## config.mk

```make
export PLATFORM = ihp-sg13g2
export DESIGN_NAME = ahb_master_mux
export DESIGN_NICKNAME = d
export VERILOG_FILES = /design/src/rtl/ahb_master_mux.sv
export SDC_FILE = /design/constraint.sdc
export NUM_CORES = 1
export LEC_CHECK = 0
export BUFFER_PORTS_ARGS = -buffer_cell sg13g2_buf_4
export CORE_AREA = 20 20 420 423
export DETAILED_ROUTE_END_ITERATION = 10
export DIE_AREA = 0 0 440 443
export PLACE_DENSITY_LB_ADDON = 0.1
export REMOVE_ABC_BUFFERS = 1
export SLEW_MARGIN = 20
export SYNTH_ARGS = -nofsm -noshare
export SYNTH_HDL_FRONTEND = slang
export SYNTH_SLANG_ARGS = --single-unit
```

## constraint.sdc

```tcl
create_clock -name HCLK -period 2 [get_ports HCLK]
set_input_delay 0.2 -clock HCLK [delete_from_list [all_inputs] [get_ports HCLK]]
set_output_delay 0.2 -clock HCLK [all_outputs]
set_load 0.05 [all_outputs]
```

## src/rtl/ahb_master_mux.sv

```systemverilog
// ---------------------------------------------------------------------------
// ahb_master_mux
//
// Sits directly downstream of the AHB arbiter.  The granted master's
// address-phase signals (HADDR/HTRANS/HWRITE/HSIZE/HBURST) are selected
// combinationally by HMASTER.  A data-phase register, advanced only when
// HREADY=1, remembers which master (and lock state) owns the data phase.
// That registered index then steers the write-data mux.  A 16-bit counter
// tallies every completed NONSEQ/SEQ data phase for bus monitoring.
//
// Ports:
//   HCLK, HRESET        bus clock, asynchronous active-high reset
//   HMASTER, HMASTLOCK  address-phase master index and lock from the arbiter
//   HREADY              1 = the current data phase completes this cycle
//   HADDRx..HWDATAx     per-master buses, master m in slice [m*W +: W]
//   HADDR..HBURST       muxed address-phase outputs
//   HWDATA              muxed write data for the current data phase
//   HMASTER_D           data-phase master index
//   HMASTLOCK_D         data-phase lock flag
//   DVALID              current data phase belongs to a NONSEQ/SEQ transfer
//   XFER_CNT            number of completed NONSEQ/SEQ data phases (wraps)
// ---------------------------------------------------------------------------
module ahb_master_mux #(
    parameter int NMASTERS = 16,
    parameter int ADDR_W   = 32,
    parameter int DATA_W   = 32
) (
    input  logic                         HCLK,
    input  logic                         HRESET,
    input  logic [3:0]                   HMASTER,
    input  logic                         HMASTLOCK,
    input  logic                         HREADY,
    input  logic [NMASTERS*ADDR_W-1:0]   HADDRx,
    input  logic [NMASTERS*2-1:0]        HTRANSx,
    input  logic [NMASTERS-1:0]          HWRITEx,
    input  logic [NMASTERS*3-1:0]        HSIZEx,
    input  logic [NMASTERS*3-1:0]        HBURSTx,
    input  logic [NMASTERS*DATA_W-1:0]   HWDATAx,
    output logic [ADDR_W-1:0]            HADDR,
    output logic [1:0]                   HTRANS,
    output logic                         HWRITE,
    output logic [2:0]                   HSIZE,
    output logic [2:0]                   HBURST,
    output logic [DATA_W-1:0]            HWDATA,
    output logic [3:0]                   HMASTER_D,
    output logic                         HMASTLOCK_D,
    output logic                         DVALID,
    output logic [15:0]                  XFER_CNT
);

    localparam logic [1:0] TRANS_IDLE = 2'b00;

    logic [ADDR_W-1:0] w_addrMux;
    logic [1:0]        w_transMux;
    logic              w_writeMux;
    logic [2:0]        w_sizeMux;
    logic [2:0]        w_burstMux;
    logic [DATA_W-1:0] w_wdataMux;

    logic [3:0]        r_masterD;
    logic              r_lockD;
    logic              r_dvalid;
    logic [15:0]       r_xferCnt;

    // Address-phase mux.  A loop of equality compares keeps an index beyond
    // NMASTERS from ever reaching a slice, so such an index yields all zeros
    // (which also makes HTRANS read as IDLE).
    always_comb begin
        w_addrMux  = '0;
        w_transMux = TRANS_IDLE;
        w_writeMux = 1'b0;
        w_sizeMux  = 3'b000;
        w_burstMux = 3'b000;
        for (int m = 0; m < NMASTERS; m++) begin
            if (HMASTER == 4'(m)) begin
                w_addrMux  = HADDRx[m*ADDR_W +: ADDR_W];
                w_transMux = HTRANSx[m*2 +: 2];
                w_writeMux = HWRITEx[m];
                w_sizeMux  = HSIZEx[m*3 +: 3];
                w_burstMux = HBURSTx[m*3 +: 3];
            end
        end
    end

    // Only HTRANS is suppressed during reset so that no slave sees a live
    // transfer; the remaining address-phase signals stay transparent.
    assign HADDR  = w_addrMux;
    assign HTRANS = HRESET ? TRANS_IDLE : w_transMux;
    assign HWRITE = w_writeMux;
    assign HSIZE  = w_sizeMux;
    assign HBURST = w_burstMux;

    // Data-phase register and completed-transfer counter.  Both advance only
    // when HREADY=1, so wait states stretch the current data phase.  On a
    // pipelined edge the counter credits the phase that is finishing (old
    // r_dvalid) while r_dvalid is reloaded for the phase being launched.
    // NONSEQ and SEQ are exactly the transfer types with bit 1 set.
    always_ff @(posedge HCLK or posedge HRESET) begin
        if (HRESET) begin
            r_masterD <= 4'd0;
            r_lockD   <= 1'b0;
            r_dvalid  <= 1'b0;
            r_xferCnt <= 16'd0;
        end else if (HREADY) begin
            r_masterD <= HMASTER;
            r_lockD   <= HMASTLOCK;
            r_dvalid  <= w_transMux[1];
            if (r_dvalid) begin
                r_xferCnt <= r_xferCnt + 16'd1;
            end
        end
    end

    // Write-data mux steered by the registered data-phase owner; gated to
    // zero when the data phase carries no real transfer.
    always_comb begin
        w_wdataMux = '0;
        if (r_dvalid) begin
            for (int m = 0; m < NMASTERS; m++) begin
                if (r_masterD == 4'(m)) begin
                    w_wdataMux = HWDATAx[m*DATA_W +: DATA_W];
                end
            end
        end
    end

    assign HWDATA      = w_wdataMux;
    assign HMASTER_D   = r_masterD;
    assign HMASTLOCK_D = r_lockD;
    assign DVALID      = r_dvalid;
    assign XFER_CNT    = r_xferCnt;

endmodule

```

## ihp-sg13g2_excerpts/config.mk

```make
# Some lines of ihp-sg13g2/config.mk
# The design's config.mk overrides what is set with ?=.
export DONT_USE_CELLS += \
sg13g2_lgcp_1 \
sg13g2_sighold \
sg13g2_slgcp_1 \
sg13g2_dfrbp_2
export CORE_MARGIN ?= 17.5
export PLACE_DENSITY ?= 0.65
export MIN_ROUTING_LAYER    ?= Metal2
export MAX_ROUTING_LAYER    ?= Metal5
```

## ihp-sg13g2_excerpts/tech.lef

```lef
# Some lines of ihp-sg13g2/lef/sg13g2_tech.lef
LAYER Metal1
  TYPE ROUTING ;
  DIRECTION HORIZONTAL ;
  PITCH 0.42 ;
  WIDTH 0.16 ;
END Metal1
LAYER Metal2
  TYPE ROUTING ;
  DIRECTION VERTICAL ;
  PITCH 0.48 ;
  WIDTH 0.20 ;
END Metal2
LAYER Metal3
  TYPE ROUTING ;
  DIRECTION HORIZONTAL ;
  PITCH 0.42 ;
  WIDTH 0.20 ;
END Metal3
LAYER Metal4
  TYPE ROUTING ;
  DIRECTION VERTICAL ;
  PITCH 0.48 ;
  WIDTH 0.20 ;
END Metal4
LAYER Metal5
  TYPE ROUTING ;
  DIRECTION HORIZONTAL ;
  PITCH 0.42 ;
  WIDTH 0.20 ;
END Metal5
# Some lines of ihp-sg13g2/lef/sg13g2_stdcell.lef
SITE CoreSite
  CLASS CORE ;
  SIZE 0.48 BY 3.78 ;
END CoreSite
```

## ihp-sg13g2_excerpts/setRC.tcl

```tcl
# Some lines of ihp-sg13g2/setRC.tcl
# Resistance in kohm and capacitance in pF, per um of wire. Final timing uses extracted values instead.
set_layer_rc -layer Metal2 -resistance 2.53519E-03 -capacitance 1.69121E-04
set_layer_rc -layer Metal3 -resistance 1.54329E-03 -capacitance 1.82832E-04
set_layer_rc -layer Metal4 -resistance 6.31424E-04 -capacitance 1.66454E-04
set_layer_rc -layer Metal5 -resistance 6.84051E-04 -capacitance 8.57431E-05
set_wire_rc -signal -resistance 2.07259E-03 -capacitance 1.73072E-04
set_wire_rc -clock -resistance 2.48603E-03 -capacitance 1.44812E-04
```

## ihp-sg13g2_excerpts/cells.lib

```liberty
/* Parts of the Liberty data used for synthesis and timing (excerpt, values as in the source). It
   holds, for a selection of cell families, the type with the most instances after synthesis (run
   1). Some cells of the worst setup path after layout (run 1) are included. Some of that path's
   arcs have their delay table, with only the index points near the path's slews and loads. Where
   several tables fit an arc's edges, the slowest sets its delay; tables that set no delay on this
   path are left out. Other cells, attributes and tables are omitted. */
/* ihp-sg13g2/lib/sg13g2_stdcell_typ_1p20V_25C.lib */
library (sg13g2_stdcell_typ_1p20V_25C) {
  delay_model : table_lookup;
  capacitive_load_unit (1,pf);
  leakage_power_unit : "1pW";
  time_unit : "1ns";
  voltage_unit : "1V";
  nom_temperature : 25;
  nom_voltage : 1.2;
  operating_conditions (sg13g2_stdcell_typ_1p20V_25C) {
    process : 1;
    temperature : 25;
    voltage : 1.2;
  }
  lu_table_template (TIMING_DELAY_7x7ds1) {
    variable_1 : input_net_transition;
    variable_2 : total_output_net_capacitance;
  }
  cell (sg13g2_a221oi_1) {
    area : 14.5152;
    pin (Y) {
      direction : "output";
      function : "!((A1*A2)+(B1*B2)+C1)";
      max_capacitance : 0.3;
      timing () {
        related_pin : "B1";
        timing_sense : negative_unate;
        timing_type : combinational;
        when : "(A1 * !A2 * B2 * !C1)";
        cell_fall (TIMING_DELAY_7x7ds1) {
          index_1 ("0.0186, 0.0966, 0.174, 0.3294");
          index_2 ("0.001, 0.0234");
          values ( \
            "0.0456987, 0.140543", \
            "0.0772352, 0.182867", \
            "0.0973099, 0.22022", \
            "0.125271, 0.279726" \
          );
        }
      }
    }
    pin (A1) {
      direction : "input";
      capacitance : 0.00296655;
    }
    pin (A2) {
      direction : "input";
      capacitance : 0.00300247;
    }
    pin (B1) {
      direction : "input";
      capacitance : 0.00292453;
    }
    pin (B2) {
      direction : "input";
      capacitance : 0.00302059;
    }
    pin (C1) {
      direction : "input";
      capacitance : 0.0028559;
    }
  }
  cell (sg13g2_a22oi_1) {
    area : 10.8486;
    cell_leakage_power : 138.865;
    pin (Y) {
      direction : "output";
      function : "!((A1*A2)+(B1*B2))";
      max_capacitance : 0.3;
    }
    pin (A1) {
      direction : "input";
      capacitance : 0.00310361;
    }
    pin (A2) {
      direction : "input";
      capacitance : 0.00309569;
    }
    pin (B1) {
      direction : "input";
      capacitance : 0.00303787;
    }
    pin (B2) {
      direction : "input";
      capacitance : 0.00301539;
    }
  }
  cell (sg13g2_buf_2) {
    area : 9.072;
    cell_leakage_power : 181.545;
    pin (X) {
      direction : "output";
      function : "A";
      max_capacitance : 0.6;
      timing () {
        related_pin : "A";
        timing_sense : positive_unate;
        timing_type : combinational;
        cell_rise (TIMING_DELAY_7x7ds1) {
          index_1 ("0.174, 0.3294");
          index_2 ("0.0468, 0.078");
          values ( \
            "0.190429, 0.234213", \
            "0.229717, 0.272788" \
          );
        }
      }
    }
    pin (A) {
      direction : "input";
      capacitance : 0.00261926;
    }
  }
  cell (sg13g2_mux2_1) {
    area : 18.144;
    cell_leakage_power : 246.339;
    pin (X) {
      direction : "output";
      function : "(!S*A0)+(S*A1)";
      max_capacitance : 0.3;
    }
    pin (A0) {
      direction : "input";
      capacitance : 0.00278055;
    }
    pin (A1) {
      direction : "input";
      capacitance : 0.00288461;
    }
    pin (S) {
      direction : "input";
      capacitance : 0.00505031;
    }
  }
  cell (sg13g2_nand3_1) {
    area : 9.072;
    cell_leakage_power : 87.1848;
    pin (Y) {
      direction : "output";
      function : "!(A*B*C)";
      max_capacitance : 0.3;
    }
    pin (A) {
      direction : "input";
      capacitance : 0.00287977;
    }
    pin (B) {
      direction : "input";
      capacitance : 0.00300949;
    }
    pin (C) {
      direction : "input";
      capacitance : 0.00297917;
    }
  }
  cell (sg13g2_nor2_1) {
    area : 7.2576;
    cell_leakage_power : 82.9235;
    pin (Y) {
      direction : "output";
      function : "!(A+B)";
      max_capacitance : 0.3;
    }
    pin (A) {
      direction : "input";
      capacitance : 0.00304068;
    }
    pin (B) {
      direction : "input";
      capacitance : 0.00291906;
    }
  }
  cell (sg13g2_nor3_1) {
    area : 9.072;
    pin (Y) {
      direction : "output";
      function : "!(A+B+C)";
      max_capacitance : 0.3;
      timing () {
        related_pin : "B";
        timing_sense : negative_unate;
        timing_type : combinational;
        cell_rise (TIMING_DELAY_7x7ds1) {
          index_1 ("0.0186, 0.0966, 0.174");
          index_2 ("0.001, 0.0234, 0.039");
          values ( \
            "0.0713288, 0.270165, 0.406929", \
            "0.0964829, 0.298894, 0.436026", \
            "0.112423, 0.325133, 0.462346" \
          );
        }
      }
    }
    pin (A) {
      direction : "input";
      capacitance : 0.00301098;
    }
    pin (B) {
      direction : "input";
      capacitance : 0.00302226;
    }
    pin (C) {
      direction : "input";
      capacitance : 0.00289876;
    }
  }
  cell (sg13g2_or4_1) {
    area : 14.5152;
    pin (X) {
      direction : "output";
      function : "(A+B+C+D)";
      max_capacitance : 0.3;
      timing () {
        related_pin : "B";
        timing_sense : positive_unate;
        timing_type : combinational;
        cell_rise (TIMING_DELAY_7x7ds1) {
          index_1 ("0.0966, 0.174, 0.3294");
          index_2 ("0.0234, 0.039");
          values ( \
            "0.176745, 0.220636", \
            "0.206272, 0.250108", \
            "0.250115, 0.293567" \
          );
        }
      }
    }
    pin (A) {
      direction : "input";
      capacitance : 0.00258785;
    }
    pin (B) {
      direction : "input";
      capacitance : 0.00249715;
    }
    pin (C) {
      direction : "input";
      capacitance : 0.00246439;
    }
    pin (D) {
      direction : "input";
      capacitance : 0.00238229;
    }
  }
}
```

## Yosys cells after proc, flatten, opt, wreduce, memory -nomap -nowiden

Index checks and enable logic that the tools add are counted.

| word-level totals | value |
|---|---|
| register bits | 22 |
| bits of input ports | 1176 |
| output and inout port bits | 95 |
| word-level logic and storage cells | 136 |

| cells by class | value |
|---|---|
| add/sub/neg operators | 1 |
| equal/unequal tests | 30 |
| mux-type cells | 98 |
| reductions and logical operators | 3 |

Operators with widths:

| cell | count |
|---|---|
| $mux W32 | 33 |
| $mux W3 | 32 |
| $eq A4 B4 Y1 const B | 16 |
| $mux W2 | 17 |
| $eq A4 B3 Y1 const B | 8 |
| $add A16 B1 Y16 const B | 1 |
| $eq A4 B2 Y1 const B | 4 |
| $mux W1 | 16 |
| $eq A4 B1 Y1 const B | 2 |
| $logic_not A4 Y1 | 2 |
| $reduce_and A2 Y1 | 1 |

## Longest topological paths before layout

Gate-level depths: netlist (run 1).

| logic depth | value |
|---|---|
| depth after elaboration | 18 |
| mapped depth | 9 |

## Worst setup path before layout (run 1)

No wires, ideal clock.

| timing path | value |
|---|---|
| path kind | input port to output port |
| start | input port HMASTER[1] |
| end | output port HBURST[2] |
| data arrival time | 1455 ps |
| required time | 1800 ps |
| setup slack | 345 ps |
| stages | 8 |
| path buffers | 4 |
| path through | buf_4 > buf_8 > buf_4 > buf_2 > mux2_1 > a22oi_1 > a21o_1 > nand4_1 |

| between the ends | value |
|---|---|
| word-level cells in the longest chain between the ends | 17 |
| elaborated cells between the ends (all ways) | 32 |

Ends and longest elaborated chain:

| item | RTL line | source |
|---|---|---|
| from (decl) | 30 | `input logic [3:0] HMASTER,` |
| $logic_not A4 Y1 | 75 | `if (HMASTER == 4'(m)) begin` |
| $mux W3 (15 in series) | 75 |  |
| $mux W3 * | 75 |  |
| to (decl) | 43 | `output logic [2:0] HBURST,` |

Every way passes the cells marked *; elsewhere a longest branch is shown, timed or not.

## Final worst setup path (run 1)

| timing path | value |
|---|---|
| start | input port HMASTER[0] |
| end | output port HADDR[13] |

| between the ends | value |
|---|---|
| word-level cells in the longest chain between the ends | 17 |
| elaborated cells between the ends (all ways) | 32 |

Ends and longest elaborated chain:

| item | RTL line | source |
|---|---|---|
| $logic_not A4 Y1 | 75 |  |
| $mux W32 (15 in series) | 75 |  |
| $mux W32 * | 75 |  |
| to (decl) | 39 | `output logic [ADDR_W-1:0] HADDR,` |

Marked as above.

## Use of the excerpt's cells after synthesis (run 1)

Cells by type:

| cell type | count | area (µm²) |
|---|---|---|
| a22oi_1 | 319 | 3460.7 |
| mux2_1 | 174 | 3157.1 |
| nor2_1 | 131 | 950.7 |
| buf_2 | 128 | 1161.2 |
| nand3_1 | 116 | 1052.4 |
| a221oi_1 | 59 | 856.4 |
| nor3_1 | 26 | 235.9 |
| or4_1 | 22 | 319.3 |
| types not in the excerpt (28) | 809 | 8990.4 |
| all cells | 1784 | 20184.0 |

## Cell delays on the worst setup path of the routed design (run 1)

Loads are pin plus wire capacitance. Wire resistance can move a delay away from a plain table lookup.

| start of the path | value |
|---|---|
| path kind | input port to output port |
| arrival at the input port | 0.2000 ns |

Arc by arc:

| cell type | arc | edge in and out | wire delay to the input (ns) | input slew (ns) | load (pF) | cell delay (ns) |
|---|---|---|---|---|---|---|
| buf_4 | A -> X | rise -> rise | 0.0005 | 0.0010 | 0.0737 | 0.1171 |
| buf_1 | A -> X | rise -> rise | 0.0060 | 0.0891 | 0.0355 | 0.1796 |
| nor2b_1 | B_N -> Y | rise -> rise | 0.0004 | 0.1502 | 0.0342 | 0.3140 |
| buf_2 | A -> X | rise -> rise | 0.0003 | 0.2919 | 0.0716 | 0.2530 |
| a221oi_1 | B1 -> Y | rise -> fall | 0.0029 | 0.1527 | 0.0066 | 0.1216 |
| nor3_1 | B -> Y | fall -> rise | 0.0001 | 0.0964 | 0.0044 | 0.1275 |
| or4_1 | B -> X | rise -> rise | 0.0000 | 0.1026 | 0.0336 | 0.2069 |
| buf_4 | A -> X | rise -> rise | 0.0017 | 0.1440 | 0.0584 | 0.1784 |

| at the end point | value |
|---|---|
| data arrival time | 1.7113 ns |
| required time | 1.8000 ns |
| setup slack | 0.0887 ns |

==> impl_metrics.json, run 1 <==
{
  "status": "finished clean",
  "cts.sinks": 22,
  "final_nets": 4383,
  "hpwl_um": 216000,
  "crit_start": "HMASTER[0]",
  "fp.dieH_um": 443,
  "yosys_warnings": 1,
  "portBuffers": 1270,
  "hold_violations": 0,
  "switchingPower_mw": 2.58,
  "hp-class": "in -> reg",
  "grt_overflow_total": 0,
  "drive_above_1_share": 0.450,
  "switching_share": 0.438,
  "h-tree-depth": 2,
  "p_leak_nw": 7690,
  "placed_cells": 3200,
  "cp-end-kind": "output pin",
  "regToRegStartpoint": "DVALID$_DFFE_PP0P_",
  "power.internal_mw": 3.30,
  "synth_common_cells": "a22oi_1, mux2_1, a21oi_1",
  "ir_worst_vdd_v": 0.00318,
  "insertion_delay_ns": 0.14,
  "syn_avg_cell_area_um2": 11.3,
  "pwr-share-clk": 0.087,
  "post-route-util": 0.252,
  "seq_power_share": 0.124,
  "drtIter0Drc": 2144,
  "syn_area_mm2": 0.0202,
  "design.core.area_mm2": 0.159,
  "yosys.area.top_type": "a22oi_1",
  "ys_top_cells_by_area": "a22oi_1, mux2_1, a21oi_1, buf_2, dfrbpq_1",
  "fp-row-count": 105,
  "grt_usage": 0.151,
  "cts_tree": "built",
  "max_slew_margin": 0.824,
  "drv_slew": 0,
  "ant_nets": 0,
  "drcViolationCount": 0,
  "finalCriticalPeriod_ns": 1.91,
  "hold_start": "HMASTLOCK",
  "start_util": 0.127,
  "cp_data_arrival_time_ns": 1.71,
  "fanout_violations": 0,
  "grt_start_max_net_pins": 9,
  "crit_required_ns": 1.80,
  "min_period_over_period": 0.956,
  "wl_per_cell_um": 73.7,
  "comb_power_share": 0.788,
  "cts-root-buf": "buf_16",
  "worstSetupStartpointType": "input pin",
  "power_density_mw_per_mm2": 147,
  "nWellTaps": 0,
  "path_max_fanout": 8,
  "synth_flop_cell": "dfrbpq_1",
  "synth_top_area_share": 0.171,
  "synth_seq_area_share": 0.0534,
  "cts_made_buffers": 5,
  "instances_no_fill": 3208,
  "cts_hold_buf": 0,
  "yosysUniqueCellTypes": 36,
  "synthCells": 1784,
  "path_class": "in -> out",
  "clkSlewWorstSetupHoldPaths_ns": 0.02,
  "maxCapViolCount": 0,
  "clock.fmax_ghz": 0.523,
  "die_w_um": 440,
  "finalWirelength_um": 236000,
  "vias": 22100,
  "grt_pass1_vias": 22600,
  "area_delta_synth_final_pct": 98.0,
  "synth.most_common_cell": "a22oi_1",
  "tightest_slew_ns": 0.440,
  "rsz0062_at_grt": "true",
  "place_congestion": 0.750,
  "antenna_found_initial": 2,
  "grt_pass1_wl_um": 292000,
  "clockBufferDepth": 2,
  "viasPerCell": 6.88,
  "ys_seq_elements": 22,
  "hold_ws_ns": 0.268,
  "setup_violations": 0,
  "io_pins": 1271,
  "fp.dieArea_mm2": 0.195,
  "dr.pass1.iters": 5,
  "holdPathStages": 2,
  "skew_ns": 0.00223,
  "r2r.worst_path.cells": 5
}
-- final cells by class --
cell class              instances  area (um2)
repair buffers               1642       21900
diodes                          1        5.44
inverters                      40         223
clock buffers                   5         227
multi-input cells            1496       16500
fillers                     11500      119000
clock inverters                 2        10.9
flip-flops and latches         22        1080
-- repair_timing --
item / CTS / global route
setup buffers: 0 / 0
setup endpoints to repair: 1 / 19
gates resized for setup: 1 / 16
-- cells by family (layout without fill, tap and decap cells) --
family,count (synthesis),in the layout,synth area share
other,0,1,0
xor gates and xnor gates,16,16,0.0115
DFF,22,22,0.0534
AOI/OAI and AO/OA,633,633,0.332
and+or+nand+nor,662,662,0.296
muxes,185,185,0.177
buffers and inverters,266,1689,0.130
-- worst max-delay path, cell delays in order --
cell and delay, ns:
buf_4 0.12, buf_1 0.18, nor2b_1 0.31, buf_2 0.25, a221oi_1 0.12, nor3_1 0.13
or4_1 0.21, buf_4 0.18
-- flip-flops by register name (all words and copies together), names as in the netlist --
name and count:
HMASTLOCK_D 1, DVALID 1, XFER_CNT 16, HMASTER_D 4
-- per-layer routing --
layer | up-vias | track usage | wire length, um
Metal5 | - | 0.00320 | 1570
Metal3 | 1030 | 0.255 | 111000
Metal2 | 11400 | 0.345 | 112000
Metal4 | 50 | 0.00811 | 11100
Metal1 | 9571 | - | -
-- stage by stage --
stage / area, um2 / TNS (ns) / setup WS (ns) / total power, mW
6_report: 40000 / 0 / 0.0887 / 5.89
5_1_grt: 40000 / -0.00633 / -0.00500 / 6.13
4_1_cts: 39900 / 0 / 0.0380 / 5.84
3_5_place_dp: 39700 / 0 / 0.104 / 5.30
3_3_place_gp: 39700 / 0 / 0.137 / 5.30
2_1_floorplan: 17800 / -39.35 / -1.37 / 2.47
-- layout by cell type, fill, tap and decap left out, drive strengths merged, types with 15 or more instances in the layout --
master | netlist | routed
nand2 | 85 | 85
a21o | 19 | 19
nand4 | 21 | 21
and2 | 58 | 58
dfrbpq | 22 | 22
buf | 226 | 1647
nor2 | 134 | 134
inv | 40 | 42
nor4 | 15 | 15
a21oi | 143 | 143
a22oi | 319 | 319
o21ai | 93 | 93
nor2b | 60 | 60
nand3 | 116 | 116
nor3 | 28 | 28
a221oi | 59 | 59
nand2b | 76 | 76
or4 | 22 | 22
mux2 | 174 | 174
-- worst paths after layout --
path	to	slack [ns]
worst max-delay path	HADDR[13]	0.09
worst min-delay path	HMASTLOCK_D$_DFFE_PP0P_	0.27
worst max register to register	XFER_CNT[15]$_DFFE_PP0P_	0.58
worst min register to register	XFER_CNT[8]$_DFFE_PP0P_	0.29
max in group asynchronous	XFER_CNT[15]$_DFFE_PP0P_	1.07
min in group asynchronous	XFER_CNT[0]$_DFFE_PP0P_	0.36
-- power groups by stage --
stage | clock [mW] | combinational [mW] | sequential, mW
floorplan | 0 | 1.57 | 0.895
global placement | 0 | 4.57 | 0.734
detailed placement | 0 | 4.57 | 0.737
CTS | 0.519 | 4.58 | 0.733
global route | 0.533 | 4.86 | 0.739
finish | 0.515 | 4.64 | 0.732
(Power assumes the default switching activity.)
==> run 2, diff against run 1 <==
--- a/config.mk
+++ b/config.mk
@@ -6,12 +6,13 @@
 export NUM_CORES = 1
 export LEC_CHECK = 0
 export BUFFER_PORTS_ARGS = -buffer_cell sg13g2_buf_4
-export CORE_AREA = 20 20 420 423
+export CORE_AREA = 30 30 407 410
+export CTS_CLUSTER_DIAMETER = 40
 export DETAILED_ROUTE_END_ITERATION = 10
-export DIE_AREA = 0 0 440 443
+export DIE_AREA = 0 0 437 440
 export PLACE_DENSITY_LB_ADDON = 0.1
 export REMOVE_ABC_BUFFERS = 1
-export SLEW_MARGIN = 20
+export SLEW_MARGIN = 25
 export SYNTH_ARGS = -nofsm -noshare
 export SYNTH_HDL_FRONTEND = slang
 export SYNTH_SLANG_ARGS = --single-unit
==> impl_metrics.json, run 2 (synthesized netlist as in run 1, its figures left out) <==
{
  "status": "finished clean",
  "slowest_stage": "buf_2",
  "r2r_slack_ns": 0.58,
  "power.internal_mw": 3.30,
  "cp_num_cells": 12,
  "pwr-share-clk": 0.090,
  "finalCriticalPeriod_ns": 1.94,
  "worst_path_largest_cell_delay_ns": 0.18,
  "cts_setup_buffers": 0,
  "tightest_slew_ns": 0.562,
  "final_common_cell": "buf_4",
  "final_cell_mix": "buf_4, a22oi_1, buf_1",
  "switchingPower_mw": 2.62,
  "power_density_mw_per_mm2": 148,
  "maxCapViolCount": 0,
  "comb_power_share": 0.787,
  "ir_worst_vdd_v": 0.00619,
  "p_leak_nw": 6670,
  "crit_start": "HMASTER[3]",
  "area_delta_synth_final_pct": 98.3,
  "cts_made_buffers": 5,
  "final_nets": 4389,
  "instances_no_fill": 3214,
  "switching_share": 0.442,
  "grt_usage": 0.156,
  "worstSetupStartpointType": "input pin",
  "drive_above_1_share": 0.453,
  "finalSetupTns_ns": 0,
  "timing.rr.end": "XFER_CNT[15]$_DFFE_PP0P_",
  "final-seq-area_mm2": 0.00108,
  "design.core.area_mm2": 0.142,
  "setup_violations": 0,
  "fin_area_mm2": 0.0401,
  "io_pins": 1271,
  "placed_cells": 3206,
  "clock.fmax_ghz": 0.515,
  "path_max_fanout": 8,
  "largest_reg_flops": 16,
  "hp-class": "in -> reg",
  "nWellTaps": 0,
  "drtIter0Drc": 2265,
  "hold_violations": 0,
  "h-tree-depth": 2,
  "path_class": "in -> out",
  "max_slew_margin": 0.776,
  "fp.dieArea_mm2": 0.192,
  "cp-end-kind": "output pin",
  "fp.dieH_um": 440,
  "critical_path.top_delay_family": "buffers and inverters",
  "viasPerCell": 6.95,
  "portBuffers": 1270,
  "ant_nets": 0,
  "multi_input_area_mm2": 0.0166,
  "insertion_delay_ns": 0.14,
  "critical_path.endpoint": "HADDR[31]",
  "crit_buf_inv": 8,
  "fp-row-count": 100,
  "cp_data_arrival_time_ns": 1.74,
  "cts.sinks": 22,
  "place_congestion": 0.745,
  "drcViolationCount": 0,
  "grt_pass1_wl_um": 297000,
  "r2r.worst_path.cells": 5,
  "finalWirelength_um": 242000,
  "grt_overflow_total": 0,
  "cts-root-buf": "buf_16",
  "clockBufferDepth": 2,
  "start_util": 0.142,
  "grt_pass1_vias": 22900,
  "dr.pass1.iters": 5,
  "dpl_cell_area_mm2": 0.0397,
  "hold_ws_ns": 0.253,
  "seq_power_share": 0.123,
  "drv_slew": 0,
  "hpwl_um": 223000,
  "cts_hold_buf": 0,
  "skew_ns": 0.00224,
  "crit_required_ns": 1.80,
  "wl_per_cell_um": 75.3,
  "vias": 22300,
  "regToRegStartpoint": "DVALID$_DFFE_PP0P_",
  "cts_tree": "built",
  "clkSlewWorstSetupHoldPaths_ns": 0.02,
  "fanout_violations": 0,
  "fill_cells": 10200,
  "grt_start_max_net_pins": 9,
  "antenna_found_initial": 1,
  "die_w_um": 437,
  "min_period_over_period": 0.972,
  "cp_cell_sequence": "buf_4 > buf_8 > buf_4 > buf_2 > buf_2 > buf_2 > buf_1 > a22oi_1 > nand2b_1 > a21oi_1 > or4_1 > buf_4"
}
## run 2: how the worst min path moves through the flow
stage,slack [ns],startpoint,to,depth (start not counted)
4_1_cts,0.24,HMASTLOCK,HMASTLOCK_D$_DFFE_PP0P_,2
3_5_place_dp,0.28,XFER_CNT[15]$_DFFE_PP0P_,XFER_CNT[15]$_DFFE_PP0P_,1
6_report,0.25,HMASTLOCK,HMASTLOCK_D$_DFFE_PP0P_,2
2_1_floorplan,0.28,HREADY,HMASTER_D[0]$_DFFE_PP0P_,1
3_3_place_gp,0.28,XFER_CNT[15]$_DFFE_PP0P_,XFER_CNT[15]$_DFFE_PP0P_,1
5_1_grt,0.24,HMASTLOCK,HMASTLOCK_D$_DFFE_PP0P_,2
## run 2: stage by stage
step / total power, mW / util / worst slack, ns
after floorplan: 2.47 / - / -1.37
after global placement: 5.31 / 0.279 / 0.0833
after detailed placement: 5.31 / 0.279 / -0.0165
after CTS: 5.87 / 0.281 / 0.00591
after global routing: 6.17 / 0.282 / -0.00228
final: 5.93 / 0.282 / 0.0564
## run 2: area by class of cell
| cell class | count | area share |
|---|---|---|
| antenna | 1 | 0.000136 |
| clock buffer | 5 | 0.00566 |
| clock inverter | 2 | 0.000272 |
| inverter | 40 | 0.00562 |
| multi-input combinational | 1496 | 0.414 |
| sequential | 22 | 0.0270 |
| timing repair buffer | 1648 | 0.548 |
## run 2: power by group through the flow
stage | Sequential (mW) | Clock [mW] | Combinational, mW
finish | 0.732 | 0.532 | 4.67
global route | 0.739 | 0.557 | 4.87
CTS | 0.732 | 0.542 | 4.59
detailed placement | 0.735 | 0 | 4.58
global placement | 0.731 | 0 | 4.58
floorplan | 0.895 | 0 | 1.57
## run 2: what timing repair did
| action | in CTS | in global routing |
|---|---|---|
| gates resized for setup | 5 | 29 |
| pin swaps | 0 | 2 |
| endpoints found under the setup margin | 8 | 26 |
## run 2: worst reg2reg max path, stage delays in order (launching register included)
cell and delay, ns:
dfrbpq_1 0.24, and4_1 0.26, nand3_1 0.25, nor4_2 0.25, nand4_1 0.18, xnor2_1 0.12
## run 2: layer usage
layer,track usage,vias to the layer above,wire length (um),part of all wire
Metal1,-,9599,-,-
Metal2,0.357,11600,115000,0.47
Metal3,0.261,1080,113000,0.47
Metal4,0.00963,54,12600,0.052
Metal5,0.00458,-,1980,0.0082
==> run 3, diff against run 2 <==
--- a/config.mk
+++ b/config.mk
@@ -7,7 +7,7 @@
 export LEC_CHECK = 0
 export BUFFER_PORTS_ARGS = -buffer_cell sg13g2_buf_4
 export CORE_AREA = 30 30 407 410
-export CTS_CLUSTER_DIAMETER = 40
+export CTS_BUF_LIST = sg13g2_buf_2 sg13g2_buf_4 sg13g2_buf_8
 export DETAILED_ROUTE_END_ITERATION = 10
 export DIE_AREA = 0 0 437 440
 export PLACE_DENSITY_LB_ADDON = 0.1
==> impl_metrics.json, run 3 (synthesized netlist as in run 1, its figures left out) <==
{
  "status": "finished clean",
  "clkSlewWorstSetupHoldPaths_ns": 0.03,
  "wl_metal2_um": 114000,
  "cp_cell_sequence": "buf_4 > buf_2 > nand2b_1 > nor2_1 > buf_2 > a22oi_1 > o21ai_1 > or4_1 > buf_4",
  "power_density_mw_per_mm2": 143,
  "largest_reg_flops": 16,
  "cp_data_arrival_time_ns": 1.78,
  "r2r.worst_path.cells": 5,
  "final_nets": 4391,
  "fp.dieArea_mm2": 0.192,
  "grt_overflow_total": 0,
  "grt_start_max_net_pins": 9,
  "insertion_delay_ns": 0.15,
  "cts_hold_buf": 0,
  "tightest_slew_ns": 0.579,
  "p_leak_nw": 6670,
  "crit_required_ns": 1.80,
  "max_slew_margin": 0.769,
  "grt_pass1_vias": 22900,
  "min_period_over_period": 0.988,
  "area_delta_synth_final_pct": 98.0,
  "finalWirelength_um": 242000,
  "clock.fmax_ghz": 0.506,
  "cts.sinks": 22,
  "placed_cells": 3206,
  "wl_metal3_um": 113000,
  "ant_nets": 0,
  "io_pins": 1271,
  "drv_slew": 0,
  "start_util": 0.142,
  "skew_ns": 0.00485,
  "worstSetupStartpointType": "input pin",
  "crit_start": "HMASTER[3]",
  "h-tree-depth": 2,
  "cts-root-buf": "buf_8",
  "highest-signal-layer": "Metal5",
  "finalCriticalPeriod_ns": 1.98,
  "die_w_um": 437,
  "total_power_mw": 5.72,
  "post-route-util": 0.281,
  "instances_no_fill": 3216,
  "hpwl_um": 223000,
  "slowest_stage": "nand2b_1",
  "drive_above_1_share": 0.453,
  "r2r_slack_ns": 0.59,
  "viasPerCell": 6.96,
  "antenna_found_initial": 1,
  "rsz0062_at_grt": "true",
  "cts_made_buffers": 5,
  "dr.pass1.iters": 5,
  "drtIter0Drc": 2241,
  "fp.dieH_um": 440,
  "grt_pass1_wl_um": 297000,
  "wl_per_cell_um": 75.3,
  "clockBufferDepth": 2,
  "nWellTaps": 0,
  "cp-end-kind": "output pin",
  "design.core.area_mm2": 0.142,
  "setup_violations": 0,
  "place_congestion": 0.745,
  "grt_usage": 0.156,
  "drcViolationCount": 0,
  "maxCapViolCount": 0,
  "vias": 22400,
  "regToRegStartpoint": "DVALID$_DFFE_PP0P_",
  "path_class": "in -> out",
  "final_common_cell": "buf_4",
  "fanout_violations": 0,
  "critical_path.endpoint": "HADDR[10]",
  "hp-class": "in -> reg",
  "path_max_fanout": 8,
  "fp-row-count": 100,
  "portBuffers": 1270,
  "ir_worst_vdd_v": 0.00614,
  "dr_wl_metal4_um": 13300,
  "timing.rr.end": "XFER_CNT[15]$_DFFE_PP0P_",
  "cts_tree": "built",
  "worst_path_largest_cell_delay_ns": 0.28,
  "hold_violations": 0,
  "final_cell_mix": "buf_4, a22oi_1, buf_1"
}
-- run 3: worst min path at each step --
stage,end,cells past startpoint,slack (ns),startpoint
after floorplan,HMASTER_D[0]$_DFFE_PP0P_,1,0.28,HREADY
after global placement,XFER_CNT[15]$_DFFE_PP0P_,1,0.28,XFER_CNT[15]$_DFFE_PP0P_
after detailed placement,XFER_CNT[15]$_DFFE_PP0P_,1,0.28,XFER_CNT[15]$_DFFE_PP0P_
after CTS,HMASTLOCK_D$_DFFE_PP0P_,2,0.23,HMASTLOCK
after global routing,HMASTLOCK_D$_DFFE_PP0P_,2,0.22,HMASTLOCK
final,HMASTLOCK_D$_DFFE_PP0P_,2,0.24,HMASTLOCK
-- run 3: cell type report --
type                       instances  area (um2)
fill                           10200      102000
timing repair buffer            1650       22000
multi-input combinational       1496       16600
sequential                        22        1080
inverter                          40         227
clock buffer                       5         118
clock inverter                     2        10.9
antenna                            1        5.44
-- run 3: critical path: cells and delay by family --
family | cells | cell delay, ns
buffers and inverters | 4 | 0.68
and+or+nand+nor | 3 | 0.64
AOI/OAI and AO/OA | 2 | 0.23
-- run 3: per-layer routing --
layer / vias to the layer above / track usage
Metal5: - / 0.00458
Metal4: 58 / 0.00963
Metal3: 1067 / 0.261
Metal2: 11600 / 0.357
Metal1: 9602 / -
-- run 3: stage by stage --
| stage | setup TNS, ns | area, um2 | hold WS [ns] | worst slack, ns |
|---|---|---|---|---|
| 3_5_place_dp | -0.0227 | 39700 | 0.278 | -0.0165 |
| 4_1_cts | 0 | 39800 | 0.229 | 0.000589 |
| 6_report | 0 | 40000 | 0.241 | 0.0240 |
| 5_1_grt | -0.0100 | 40000 | 0.224 | -0.0100 |
| 3_3_place_gp | 0 | 39700 | 0.277 | 0.0833 |
| 2_1_floorplan | -39.35 | 17800 | 0.281 | -1.37 |
-- run 3: timing repair --
| item | CTS | global route |
|---|---|---|
| setup buffers | 0 | 2 |
| resized for setup | 8 | 31 |
| pin swaps | 1 | 3 |
| setup endpoints to repair | 9 | 29 |
-- run 3: report_power, final --
part,switching [mW],internal [mW]
Sequential,0.0561,0.674
Combinational,2.40,2.26
Clock,0.134,0.188
Total,2.59,3.13
